===== config.mk =====
export PLATFORM = ihp-sg13g2
export DESIGN_NAME = fifo_uart_tx
export DESIGN_NICKNAME = d
export VERILOG_FILES = /design/src/rtl/fifo_uart_tx.sv
export SDC_FILE = /design/constraint.sdc
export NUM_CORES = 1
export LEC_CHECK = 0
export BUFFER_PORTS_ARGS = -buffer_cell sg13g2_buf_2
export CAP_MARGIN = 10
export CORE_AREA = 18 18 81 84
export CTS_CLUSTER_DIAMETER = 80
export DETAILED_ROUTE_END_ITERATION = 16
export DIE_AREA = 0 0 99 102
export GPL_TIMING_DRIVEN = 0
export PLACE_DENSITY = 0.55
export SYNTH_ARGS = -nofsm -noshare
export SYNTH_HDL_FRONTEND = slang
export SYNTH_SLANG_ARGS = --single-unit

===== constraint.sdc =====
create_clock -name clk -period 1.3 [get_ports clk]
set_clock_uncertainty 0.1 [all_clocks]
set_input_delay 0.13 -clock clk [delete_from_list [all_inputs] [get_ports clk]]
set_output_delay 0.13 -clock clk [all_outputs]
set_load 0.01 [all_outputs]

===== src/rtl/fifo_uart_tx.sv =====
// FIFO-fed UART transmitter: pops one word per frame, sends start/data LSB-first/stop; TX_PARITY_EN adds even parity.
// Registered outputs, start edge to first tx=0 is one clk; the FIFO is only popped from IDLE, so an empty FIFO or tx_en=0 simply holds the line idle.
module fifo_uart_tx #(
   parameter int DATA_WIDTH   = 8,
   parameter int CLKS_PER_BIT = 4
) (
   input  logic                  clk,
   input  logic                  rstn,
   input  logic                  tx_en,
   input  logic                  fifo_empty,
   input  logic [DATA_WIDTH-1:0] fifo_data,
   output logic                  fifo_read,
   output logic                  tx,
   output logic                  busy
);

   localparam int CW = (CLKS_PER_BIT > 1) ? $clog2(CLKS_PER_BIT) : 1;
   localparam int BW = (DATA_WIDTH > 1) ? $clog2(DATA_WIDTH) : 1;
   localparam logic [CW-1:0] BAUD_LAST = CW'(CLKS_PER_BIT - 1);
   localparam logic [BW-1:0] BIT_LAST  = BW'(DATA_WIDTH - 1);

   typedef enum logic [2:0] {
      IDLE   = 3'd0,
      START  = 3'd1,
      DATA   = 3'd2,
`ifdef TX_PARITY_EN
      PARITY = 3'd4,
`endif
      STOP   = 3'd3
   } state_t;

   state_t                state_q, state_d;
   logic [CW-1:0]         baud_q, baud_d;
   logic [BW-1:0]         bit_q, bit_d;
   logic [DATA_WIDTH-1:0] shift_q, shift_d;
   logic                  tx_q, tx_d;
   logic                  busy_q, busy_d;
   logic                  fifo_read_q, fifo_read_d;
`ifdef TX_PARITY_EN
   logic                  parity_q, parity_d;
`endif

   logic baud_end;
   logic bit_end;
   logic load;

   assign baud_end = (baud_q == BAUD_LAST);
   assign bit_end  = (bit_q == BIT_LAST);

   always_ff @(posedge clk or negedge rstn) begin
      if (!rstn) begin
         state_q     <= IDLE;
         baud_q      <= '0;
         bit_q       <= '0;
         shift_q     <= '0;
         tx_q        <= 1'b1;
         busy_q      <= 1'b0;
         fifo_read_q <= 1'b0;
`ifdef TX_PARITY_EN
         parity_q    <= 1'b0;
`endif
      end else begin
         state_q     <= state_d;
         baud_q      <= baud_d;
         bit_q       <= bit_d;
         shift_q     <= shift_d;
         tx_q        <= tx_d;
         busy_q      <= busy_d;
         fifo_read_q <= fifo_read_d;
`ifdef TX_PARITY_EN
         parity_q    <= parity_d;
`endif
      end
   end

   always_comb begin
      state_d = state_q;
      case (state_q)
         IDLE: begin
            if (tx_en && !fifo_empty) state_d = START;
         end
         START: begin
            if (baud_end) state_d = DATA;
         end
         DATA: begin
            if (baud_end && bit_end) begin
`ifdef TX_PARITY_EN
               state_d = PARITY;
`else
               state_d = STOP;
`endif
            end
         end
`ifdef TX_PARITY_EN
         PARITY: begin
            if (baud_end) state_d = STOP;
         end
`endif
         STOP: begin
            if (baud_end) state_d = IDLE;
         end
         default: state_d = IDLE;
      endcase
   end

   // Outputs are computed from the next state so tx/busy change on the same edge as the FSM.
   always_comb begin
      load        = (state_q == IDLE) && (state_d == START);
      fifo_read_d = load;
      busy_d      = (state_d != IDLE);

      baud_d = '0;
      if (state_q != IDLE && !baud_end) baud_d = baud_q + 1'b1;

      bit_d = bit_q;
      if (state_q == DATA && baud_end) bit_d = bit_end ? '0 : bit_q + 1'b1;

      shift_d = shift_q;
      if (load) shift_d = fifo_data;
      else if (state_q == DATA && baud_end) shift_d = shift_q >> 1;

`ifdef TX_PARITY_EN
      parity_d = parity_q;
      if (load) parity_d = ^fifo_data;
`endif

      tx_d = 1'b1;
      case (state_d)
         START:  tx_d = 1'b0;
         DATA:   tx_d = shift_d[0];
`ifdef TX_PARITY_EN
         PARITY: tx_d = parity_q;
`endif
         default: tx_d = 1'b1;
      endcase
   end

   assign fifo_read = fifo_read_q;
   assign tx        = tx_q;
   assign busy      = busy_q;

endmodule


== Word-level counts from Yosys, hierarchy flattened ==
Cells that the tools add are included.
Cells by class
  multiplexer cells: 10
  equal/unequal tests: 7
  reductions and logical operators: 11
  add/sub/neg operators: 2
Operators with widths (number)
  two-way mux 8 bit: 2
  two-way mux 3 bit: 5
  one-hot mux 3 bit (4 select lines): 1
  equality test 3 x 2 -> 1 bit (second input constant): 3
  equality test 3 x 1 -> 1 bit (second input constant): 2
  nonzero test 3 bit: 2
  logical AND 1 bit: 5
  adder 3 x 1 -> 3 bit (second input constant): 1
  equality test 3 bit (second input constant): 1
  logical NOT 3 bit: 1
  adder 2 x 1 -> 2 bit (second input constant): 1
  equality test 2 bit (second input constant): 1
  logical NOT 1 bit: 2
  two-way mux 2 bit: 1
  one-hot mux 1 bit (2 select lines): 1
  nonzero test 2 bit: 1
Storage, ports and cells
  bits in registers: 19
  logic and storage cells: 38
  output and inout bits: 3

== Longest topological paths before layout ==
Gate-level depths: netlist of run 1.
  word-level depth: 8
  gate-level depth with buffers: 5

== Worst setup path before layout of run 1 ==
OpenSTA, ideal clock, no wires.
  path kind: reg2reg
  from: register state_q[0]
  to: register tx_q (netlist: tx)
  arrival time: 735 ps
  stages on the path, launching flop included: 6
  setup slack: 346 ps
  path buffers: 1
  data required time: 1081 ps
  setup time: 119 ps
  cell sequence: dfrbpq_1 > nand2b_2 > nor2_2 > buf_8 > nand4_1 > a21o_1
On the way
  cells in the longest elaborated chain, start to end: 6
Ends and longest elaborated chain
  from (decl): line 32  | state_t state_q, state_d;
  from (signal assigned): line 63  | state_q <= state_d;
  equality test 3 x 2 -> 1 bit, or another cell as far along: line 78  | case (state_q)
  one-hot mux 3 bit (4 select lines): line 78
  equality test 3 x 1 -> 1 bit: line 108, 128
  logical AND 1 bit: line 108  | load = (state_q == IDLE) && (state_d == START);
  two-way mux 8 bit: line 119  | if (load) shift_d = fifo_data;
  one-hot mux 1 bit (2 select lines) *: line 128  | case (state_d)
  to (signal assigned): line 67  | tx_q <= tx_d;
  to (decl): line 36  | logic tx_q, tx_d;
Every way passes the cells marked *; elsewhere a longest branch is shown, timed or not. The select of a mux whose other input is x is not followed.
A chain may end at the register's enable or synchronous reset.

== Worst setup path after layout of run 1 ==
Ends and elaborated chain as after synthesis.

==> results of run 1 <==
worst min path at each step:
stage | start | to | cells past startpoint
CTS | fifo_data[3] | shift_q[3] | 3
floorplan | rstn | baud_q[0] | 0
global route | fifo_data[0] | shift_q[0] | 2
finish | fifo_data[0] | shift_q[0] | 2
global placement | bit_q[2] | bit_q[2] | 1
detailed placement | bit_q[2] | bit_q[2] | 1
cells by family (layout without fill, tap and decap cells):
family,after synthesis,in the layout
buf+inv,12,39
mux,3,3
xor+xnor,5,5
flops,18,18
simple gates,17,17
compound gates,17,17
flip-flops by register name, indices dropped and copies added, names as in the netlist:
name       flops
baud_q         2
state_q        2
busy           1
shift_q        8
bit_q          3
tx             1
fifo_read      1
cell usage in the layout, fill, tap and decap left out, types with 2 or more instances in the layout:
cell             count
sg13g2_a22oi_1       6
sg13g2_buf_2        22
sg13g2_xor2_1        2
sg13g2_o21ai_1       7
sg13g2_nor2_1        4
sg13g2_inv_1        11
sg13g2_mux2_1        2
sg13g2_xnor2_1       3
sg13g2_nor2_2        2
sg13g2_a21oi_1       2
sg13g2_dfrbpq_1     18
sg13g2_nand2_1       3
sg13g2_buf_1         4
synthesized netlist by cell type, drive strengths merged:
| cell | n | area, um2 |
|---|---|---|
| dfrbpq | 18 | 882 |
| inv | 9 | 49.0 |
| o21ai | 7 | 63.5 |
| a22oi | 6 | 65.1 |
| nor2 | 6 | 50.8 |
| nand2 | 4 | 32.7 |
| buf | 3 | 41.7 |
| mux2 | 3 | 56.2 |
| xnor2 | 3 | 43.5 |
| a21oi | 2 | 18.1 |
| nand2b | 2 | 23.6 |
| or2 | 2 | 20.0 |
| xor2 | 2 | 29.0 |
| a21o | 1 | 12.7 |
| a221oi | 1 | 14.5 |
| nand3 | 1 | 9.07 |
| nand4 | 1 | 10.9 |
| nor2b | 1 | 12.7 |
stage by stage:
stage                     util [%]  std cells  area, um2
after CTS                     41.7         99       1670
after global placement        39.0         86       1560
after detailed placement      39.9         91       1600
after global routing          41.7         99       1670
final                         41.7         99       1670
after floorplan                  -         72       1440
layout make-up:
type                            count  area share (%)
Buffer                              3            2.49
Inverter                            9            2.93
Clock inverter                      2           0.651
Sequential cell                    18            52.7
Multi-Input combinational cell     42            27.7
Clock buffer                        5            2.71
Timing Repair Buffer               20            10.8
power by group:
group / switching [W] / internal, W / total [W]
Clock: 0.000119 / 0.0000809 / 0.000200
Combinational: 0.000129 / 0.000165 / 0.000295
Sequential: 0.0000671 / 0.000980 / 0.00105
Total: 0.000315 / 0.00123 / 0.00154
repair_timing:
| item | 4_1_cts | 5_1_grt |
|---|---|---|
| setup buffers | 0 | 0 |
| endpoints found under the hold margin | 1 | 0 |
| resized for setup | 0 | 1 |
| endpoints found under the setup margin | 0 | 1 |
| hold buffers | 1 | 0 |
routing by layer:
layer / wire length (um) / global-route usage [%] / vias to the layer above / share of wire (%)
Metal1: - / - / 305 / -
Metal3: 972 / 5.43 / 2 / 44
Metal4: 3 / 0 / 0 / 0.14
Metal2: 1210 / 8.79 / 230 / 55
Metal5: 0 / 0 / - / 0
==> impl_summary.md, run 1 <==
Floorplan
Measured along the y axis, the die boundary spans about 100 um. The total die area is roughly 10,000 um2. Once the floorplan was initialized, standard cells occupied 35.8% of the core.

The number of tapcells is 0. The floorplan die width is around 100 um. The number of cell rows is 17.

The top-level I/O count is 15. After floorplanning, the core was sized to cover 4010 um2.

Global route
The all-layer global routing usage is 3.47%. Summed over all layers, the global routing overflow is 0. The number of global-route vias before repair is 608. The initial antenna violation count came to 0. The maximum number of pins on one net before global-route repair is 9.

The first-pass GRT wire length is between 3000 and 4000 um.

Setup path
Setup slack on the worst reg-to-reg path comes out at around 130 ps. The capture instance of the worst register-to-register path is tx. Walking the worst path, the cells encountered are nand2b_2 -> nor2_2 -> buf_8 -> buf_2 -> nand4_1 -> a21o_1. The maximum fanout encountered on the critical timing path is 8. The critical path class is reg -> reg. STA puts the critical path data arrival time at approximately 1200 ps.

The critical path data required time is between 1000 and 1500 ps. The worst setup path is captured at a flip-flop. The slowest stage cell on the critical path is sg13g2_dfrbpq_1. The startpoint identified for the worst register-to-register timing path is state_q[0]. The delay contributed by the slowest stage of the critical path is ~210 ps.

Counting cells, the worst reg-to-reg path comes to 6. The number of buffers and inverters on the critical path is 2. The critical path's top delay family is simple AND/OR/NAND/NOR gates. The launch point of the critical path is state_q[0].

In this run the number of cells on the critical path is 6. The critical path launch point type is a flip-flop. In this run the worst setup path terminates at tx.

Hold path
The min-delay analysis places its worst path in the category in -> reg.

Timing
After layout, the worst setup slack is around 130 ps. The minimum clock period is around 1200 ps. The max-fanout violation count is 0.

Setup total negative slack on the finished layout was measured at 0 ps. Setup violations remaining at the end of the flow were counted as 0. At the pin with the least slew margin, the transition time is approximately 220 ps. The count of final max-slew check failures is 0. The period utilization is 89.7%. The tightest slew margin relative to the limit is around nine tenths. Setup repair after global routing left no endpoint under its margin.

Derived from the worst setup path, the maximum achievable clock frequency is 857 MHz. The count of final hold-check violations came to 0. Hold timing on the final database bottoms out at a slack of 31.9 ps.

Routing
The number of DRC violations after detailed routing is 0. The overall routed net length is between 2000 and 2500 um. The detailed-route via count is 537.

After detailed routing, the average wire length per cell comes to approximately 22 um. Dividing the detail-routed via count by the number of cells gives 5.42. The first-iteration detailed-routing DRC count is 22. The first-pass iteration count of the detailed router is 4. The count of nets left with antenna violations after detail routing is 0.

Placed design
OpenSTA, run right after detailed placement, puts the worst setup slack at just over 60 ps. The congestion estimate from routability-driven global placement came to roughly 0.48. The quantity of I/O buffers inserted on ports is 14.

The sum of net half-perimeters after detailed placement is around 1600 um.

Yosys
The netlist area before placement is approximately 1400 um2. The post-synthesis compound-gate area fraction is 12.1%. The netlist uses 24 different library cells. After synthesis the netlist holds a flip-flop and latch count of 18.

Synthesis produced a netlist with a net count of 84. The mean instance size in the synthesized netlist is ~20 um2. Counting every instance in the synthesized netlist gives 72. Summing the sequential cell areas from Yosys gives between 60% and 70% of the chip area. Summing the areas of all xor and xnor instances in the mapped netlist gives just over 5% of the synthesized area.

The synthesized netlist devotes between 10 and 15% of its cell area to simple gates. For this run, the number of Yosys warnings is 1. The multiplexer share of the synthesized area is 3.92%. The combinational family with the most area after synthesis is compound AO/OA/AOI/OAI gates.

Power
The overall power consumption is ~0.0015 W. The worst-case IR drop observed on VDD is 3980 uV. In this run the static leakage power is 153 nW. Dividing total power by cell area gives a power density of approximately 920 nW/um2.

Clocking
The CTS H-tree depth is 2. The worst-case clock buffer depth is 2. The clock root buffer is sg13g2_buf_2. After clock tree synthesis, the clock-pin slew on the worst setup and hold paths is about 50 ps. The CTS tree is built.

Clock latency on the worst-skew pair, taken at its later pin, is ~190 ps. Counting every sink on the clock net gives 18. The number of clock buffers added by TritonCTS is 5.

Cells and area
The count of filler cells inserted in the layout is approximately 250. The number of antenna cells inserted is 0. The final-stage net count is between 100 and 150.

The area of combinational cells with multiple inputs is 463 um2. Compared with the post-synthesis result, the final layout area differs by 16.6%. Cells with a size suffix above 1 make up 30.3% of the layout. Across the whole layout, storage elements account for about 900 um2.

Flow run
The tool flagged a number of max-cap violations equal to 0.

Run status
The run finished with clean final reports.
Note: power is estimated with default switching activity, not from simulation.
==> inputs of run 2 (changes only) <==
--- a/config.mk
+++ b/config.mk
@@ -7,12 +7,12 @@
 export LEC_CHECK = 0
 export BUFFER_PORTS_ARGS = -buffer_cell sg13g2_buf_2
 export CAP_MARGIN = 10
-export CORE_AREA = 18 18 81 84
+export CORE_MARGIN = 18
+export CORE_UTILIZATION = 32
 export CTS_CLUSTER_DIAMETER = 80
 export DETAILED_ROUTE_END_ITERATION = 16
-export DIE_AREA = 0 0 99 102
 export GPL_TIMING_DRIVEN = 0
-export PLACE_DENSITY = 0.55
+export PLACE_DENSITY = 0.48
 export SYNTH_ARGS = -nofsm -noshare
 export SYNTH_HDL_FRONTEND = slang
 export SYNTH_SLANG_ARGS = --single-unit
==> impl_summary.md, run 2 (synthesized netlist as in run 1, its figures left out) <==
Cells and area
In the final layout, the registers with the most flip-flops are shift_q x8, bit_q x3. Cells with a size suffix above 1 make up 30.6% of the layout. The register with the most flip-flops in the layout has 8 of them. After filler insertion, the fill cell instance count of the layout stands at around 280.

After the last flow step, the layout net total stands at 110. The register area is 882 um2. At the end of the flow the core is filled with cells to roughly two fifths. Once layout is done, the placed cells without fillers occupy between 1500 and 2000 um2. Leaving out fill and tap cells, the most frequent cell in the layout is sg13g2_buf_2. The area added between synthesis and finish is 16.1%. The repair_antennas step left the layout with diodes totalling 0. The library cells used most frequently in the layout, excluding fill and tap cells, are 22 x sg13g2_buf_2, 18 x sg13g2_dfrbpq_1, 11 x sg13g2_inv_1.

Counting flops per register, the top entry is shift_q. The area of combinational cells with multiple inputs is between 400 and 500 um2.

Clocking
Clock tree synthesis inserted a total of 5 buffers. The clock root buffer is sg13g2_buf_2. The clock transition at the registers of the reported paths is about 60 ps. The source-to-sink clock delay at the later pin of the worst-skew pair is ~190 ps. CTS saw 18 sinks. The worst-case clock buffer depth is 2. The CTS H-tree depth is 2.

The number of setup buffers added after CTS is 0. TritonCTS built the clock tree.

Placed design
The quantity of I/O buffers inserted on ports is 14. Routability-driven placement finished with a final weighted congestion of ~0.46. The instance area after placement is 1590 um2. Detailed placement finished with a half-perimeter wire length of roughly 1700 um.

Timing
Static timing analysis puts the maximum clock frequency at about 840 MHz. The count of final max-slew check failures is 0. The max-fanout violation count is 0. Setup violations remaining at the end of the flow were counted as 0. The period utilization is about nine tenths.

For the pin with the worst max-slew slack, the measured transition is 227 ps. The count of final hold-check violations came to 0. The setup total negative slack is 0 ps. The tightest slew margin relative to the limit is between 90% and 100%. The minimum clock period is roughly 1200 ps. Setup repair after global routing left no endpoint under its margin.

Setup path
For this design, the slowest cell found on the critical path is sg13g2_dfrbpq_1. At the worst endpoint, the arrival time is between 1000 and 1500 ps. Data on the critical path is required at its endpoint by ~1300 ps. Traced cell by cell, the critical path runs through nand2b_2 -> nor2_2 -> buf_8 -> buf_2 -> nand4_1 -> a21o_1.

The critical path's top delay family is simple AND/OR/NAND/NOR gates. The critical path class is reg -> reg. The critical path launch point type is a flip-flop. The critical path contains buffers and inverters numbering 2 combined.

The kind of end point of the critical path is a flip-flop. Along the worst path, the maximum fanout reaches 8. On the worst path, the slowest cell contributes a delay of between 200 and 250 ps.

Floorplan
The top-level I/O count is 15. In this run the horizontal extent of the chip is around 100 um. The chip height is 103 um. The floorplan has 17 rows. The die covers between 10,000 and 15,000 um2. The initial utilization of the core area, before any placement, comes to between 30% and 40%.

The number of tapcells is 0. The core region area is 4290 um2.

Routing
Once detail routing completed, the nets flagged for antenna violations numbered 0. The detailed router placed between 500 and 600 vias in this run. The first routing iteration left just under 50 violations. The routed wire length per instance is 23.7 um. The routed design has 2320 um of wire. The number of DRC violations after detailed routing is 0.

The first-pass iteration count of the detailed router is 2. The detail-routed via count per cell is around 5.7. The routed design uses 1 um of Metal4 wire. The routed design uses roughly 1100 um of Metal3 wire.

In the final routing, the length of wire on Metal2 measures between 1000 and 1500 um.

Power
The power density over the cells is 929 nW/um2. IR analysis of the VDD net gives a maximum drop of about 4500 uV. The design internal power is between 0.001 and 0.0015 W. Combinational cells account for a little under a fifth of the total power. The share of total power consumed by net switching is between 20% and 30%. The net switching component of the power is between 0.0003 and 0.0004 W. Per report_power, the sequential group accounts for between 60% and 70% of the total. For this design the static power due to leakage is 169 nW. In this run, the clock network consumes about an eighth of the power.

Global route
The initial antenna violation count is 0. Across every metal layer, demand over resource in global routing totals about 3.5%. Entering global routing, the biggest net connects 9 pins. The first-pass GRT wire length is around 3900 um. The number of global-route vias before repair was between 600 and 700. The remaining global-route overflow is 0.

Hold path
The tightest min-delay check is of the in -> async type.

Flow run
The max-capacitance violation count is 0.

Run status
The flow ran to the end, and the final reports show no timing, DRC or antenna violations.
[run 2: cell count changes in the layout (fill, tap and decap cells not counted), sizes merged]
cell  delta
buf      -1
[run 2: final timing paths]
path / depth (start not counted) / startpoint / slack [ps] / end
min in group clk: 2 / fifo_data[0] / 30 / shift_q[0]
max reg2reg: 6 / state_q[0] / 120 / tx
min reg2reg: 1 / bit_q[2] / 190 / bit_q[2]
min: 1 / rstn / 30 / state_q[1]
max in group asynchronous: 2 / rstn / 770 / busy
max: 6 / state_q[0] / 120 / tx
[run 2: through the flow]
| step | hold WS [ps] | std cells | worst slack (ps) | power, W |
|---|---|---|---|---|
| 2_1_floorplan | 126 | 72 | 346 | 0.00126 |
| 3_3_place_gp | 173 | 86 | 254 | 0.00135 |
| 3_5_place_dp | 183 | 90 | 64.4 | 0.00136 |
| 4_1_cts | 22.8 | 98 | 22.8 | 0.00156 |
| 5_1_grt | 11.6 | 98 | 9.42 | 0.00163 |
| 6_report | 28.2 | 98 | 116 | 0.00155 |
[run 2: what timing repair did]
item / CTS / global route
resized for setup: 0 / 1
hold buffers: 1 / 0
endpoints found under the hold margin: 1 / 0
endpoints found under the setup margin: 0 / 1
[run 2: cell type report]
cell class,instances,share of cell area (%)
Clock buffer,5,2.72
Sequential cell,18,52.9
Timing Repair Buffer,19,10.5
Inverter,9,2.94
Multi-Input combinational cell,42,27.8
Buffer,3,2.51
Clock inverter,2,0.654
[run 2: per-layer routing]
layer / vias to the layer above / share of wire [%] / GRT usage (%)
Metal1: 306 / - / -
Metal2: 246 / 53 / 9.09
Metal3: 2 / 46 / 5.53
Metal4: 0 / 0.043 / 0
Metal5: - / 0 / 0
[run 2: power groups by stage]
| stage | sequential, W | clock [W] | combinational, W |
|---|---|---|---|
| 2_1_floorplan | 0.00105 | 0 | 0.000211 |
| 3_3_place_gp | 0.00106 | 0 | 0.000287 |
| 3_5_place_dp | 0.00106 | 0 | 0.000297 |
| 4_1_cts | 0.00105 | 0.000210 | 0.000299 |
| 5_1_grt | 0.00106 | 0.000230 | 0.000335 |
| 6_report | 0.00105 | 0.000202 | 0.000295 |
[run 2: worst reg2reg max path: stages (launching register included)]
cell and delay [ps]:
sg13g2_dfrbpq_1 220, sg13g2_nand2b_2 130, sg13g2_nor2_2 110, sg13g2_buf_8 100, sg13g2_buf_2 120, sg13g2_nand4_1 160
sg13g2_a21o_1 140
==> inputs of run 3 (changes only) <==
--- a/config.mk
+++ b/config.mk
@@ -12,7 +12,7 @@
 export CTS_CLUSTER_DIAMETER = 80
 export DETAILED_ROUTE_END_ITERATION = 16
 export GPL_TIMING_DRIVEN = 0
-export PLACE_DENSITY = 0.48
+export PLACE_DENSITY = 0.53
 export SYNTH_ARGS = -nofsm -noshare
 export SYNTH_HDL_FRONTEND = slang
 export SYNTH_SLANG_ARGS = --single-unit
==> impl_summary.md, run 3 (synthesized netlist as in run 1, its figures left out) <==
Floorplan
For this configuration, the core starts out at a cell density of about a third. The floorplan step defined a core boundary enclosing roughly 4300 um2. From left edge to right edge, the die measures 103 um. The chip height is around 100 um.

The die covers approximately 11,000 um2. For this floorplan the total number of well-tap instances is 0. After floorplanning, the core was divided into 17 placement rows.

Pin placement for this block handled 15 I/O pins.

Routing
The detailed-route via count is 552. Detailed routing placed a total of approximately 1100 um of wire on Metal3. The detail-routed via count per cell is between 5 and 6. After detailed routing, the total wire length is around 2300 um.

The number of DRC violations after detailed routing is 0. The first-pass iteration count of the detailed router is 4. The first-iteration detailed-routing DRC count is 66. Once detail routing completed, the nets flagged for antenna violations numbered 0. The Metal4 layer wire length in the routed design is 9 um. After detailed routing, the average wire length per cell comes to roughly 24 um. For this block, wires on Metal2 add up to about 1200 um.

Setup path
The critical path's top delay family is buffers and inverters. The kind of end point of the critical path is a flip-flop. For this run, the slowest stage of the critical path takes 240 ps. The maximum fanout encountered on the critical timing path is 8. The slowest stage cell on the critical path is sg13g2_dfrbpq_1. At the worst endpoint, the arrival time is 1150 ps. Together, buffers and inverters on the worst path number 2. The critical path is of the reg -> reg type. The critical path data required time is 1260 ps. The worst setup path is launched from a flip-flop. The critical path goes through nor2_2 -> nor2b_2 -> buf_2 -> buf_1 -> a22oi_1 -> o21ai_1.

Global route
The initial antenna violation count came to 0. Entering global routing, the biggest net connects 9 pins. Across every metal layer, demand over resource in global routing totals around 3.6%. The first-pass GRT wire length is between 3000 and 4000 um. Summed over all layers, the global routing overflow is 0. The number of global-route vias before repair is between 500 and 600.

Timing
For the pin with the worst max-slew slack, the measured transition is ~230 ps. The count of final hold-check violations is 0. The timing-limited maximum frequency is 840 MHz. Headroom to the max-slew limit came out at between 90% and 100%. The smallest setup slack after layout is around 110 ps. Summed over all failing endpoints, the final setup total negative slack is 0 ps. Setup repair after global routing left no endpoint under its margin. The count of final max-slew check failures came to 0. The period utilization is around 90%. The worst path in the final design needs a cycle of between 1000 and 1500 ps, including I/O delays and setup. Setup violations remaining at the end of the flow were counted as 0.

The max-fanout violation count is 0.

Clocking
The number of buffers added for setup after CTS is 0. Clock-pin slew was measured on the worst setup and hold paths at 60 ps. The longest clock path from root to sink contains 2 buffers. Counting every sink on the clock net gives 18. The later pin in the worst-skew pair is clocked with a latency of approximately 190 ps. In this run the number of H-tree levels came out at 2. The number of clock buffers inserted by TritonCTS is 5. The CTS tree is built.

Clock tree synthesis selected as its root buffer the cell sg13g2_buf_2.

Cells and area
The largest register by flop count is shift_q. The number of antenna cells inserted is 0. The area added between synthesis and finish is 16.1%. The finished layout holds between 90 and 100 standard cells, fillers aside. The largest registers in the layout are shift_q x8, bit_q x3.

The most common cell after layout, fill and taps aside is sg13g2_buf_2. The final layout contains 110 nets. The fraction of layout cells with a size suffix above 1 is 30.6%. The register with the most flip-flops in the layout has 8 of them. In the layout the commonest cells are 22 x sg13g2_buf_2, 18 x sg13g2_dfrbpq_1, 11 x sg13g2_inv_1.

Power
In this run the static leakage power is about 170 nW. IR analysis of the VDD net gives a maximum drop of around 4300 uV. Power spread over the standard cell area amounts to 928 nW/um2. The overall power consumption is ~0.0015 W.

Placed design
The worst slack after detailed placement is 68.2 ps. The sum of net half-perimeters after detailed placement is approximately 1700 um. The number of placed instances with taps included is 90. The routability-driven placement congestion ratio is approximately 0.47. In this run the tool buffered the top-level ports with 14 buffer cells.

Hold path
The path class of the tightest hold or removal check is in -> reg.

Flow run
The max-capacitance violation count is 0.

Run status
The run finished with clean final reports.
==> run 3: power by group <==
| part | internal [W] | switching, W |
|---|---|---|
| Sequential | 0.000980 | 0.0000673 |
| Combinational | 0.000165 | 0.000132 |
| Clock | 0.0000810 | 0.000121 |
==> run 3: timing repair <==
action | 4_1_cts | 5_1_grt
hold endpoints to repair | 1 | 0
setup endpoints to repair | 0 | 1
hold buffers | 1 | 0
resized for setup | 0 | 1
==> run 3: per-stage QoR <==
stage,hold WS [ps],cell area [um2],utilization [%]
2_1_floorplan,126,1440,-
3_3_place_gp,173,1560,36.4
3_5_place_dp,185,1590,37.1
4_1_cts,20.7,1660,38.8
5_1_grt,5.80,1670,38.8
6_report,29.8,1670,38.8
==> run 3: path summary, 6_finish.rpt <==
path                              start          to  slack, ps  cells after the start
max                          state_q[1]  shift_q[5]        110                      6
min                        fifo_data[0]  shift_q[0]         30                      2
max reg2reg                  state_q[1]  shift_q[5]        110                      6
min reg2reg                    bit_q[2]    bit_q[2]        190                      1
max in group asynchronous          rstn    bit_q[1]        490                      3
min in group asynchronous          rstn  state_q[1]         40                      1
==> run 3: layout make-up <==
| class | instances | area [um2] |
|---|---|---|
| plain buffers | 3 | 41.7 |
| clock buffers | 5 | 45.4 |
| clock inverters | 2 | 10.9 |
| fillers | 284 | 2620 |
| inverters | 9 | 49.0 |
| multi-input cells | 42 | 463 |
| flip-flops and latches | 18 | 882 |
| repair buffers | 19 | 174 |
==> run 3: routing by layer <==
metal / vias to the layer above / share of wire [%] / GRT usage [%]
Metal1: 303 / - / -
Metal3: 4 / 47 / 5.56
Metal2: 245 / 53 / 9.18
Metal4: 0 / 0.39 / 0
Metal5: - / 0 / 0
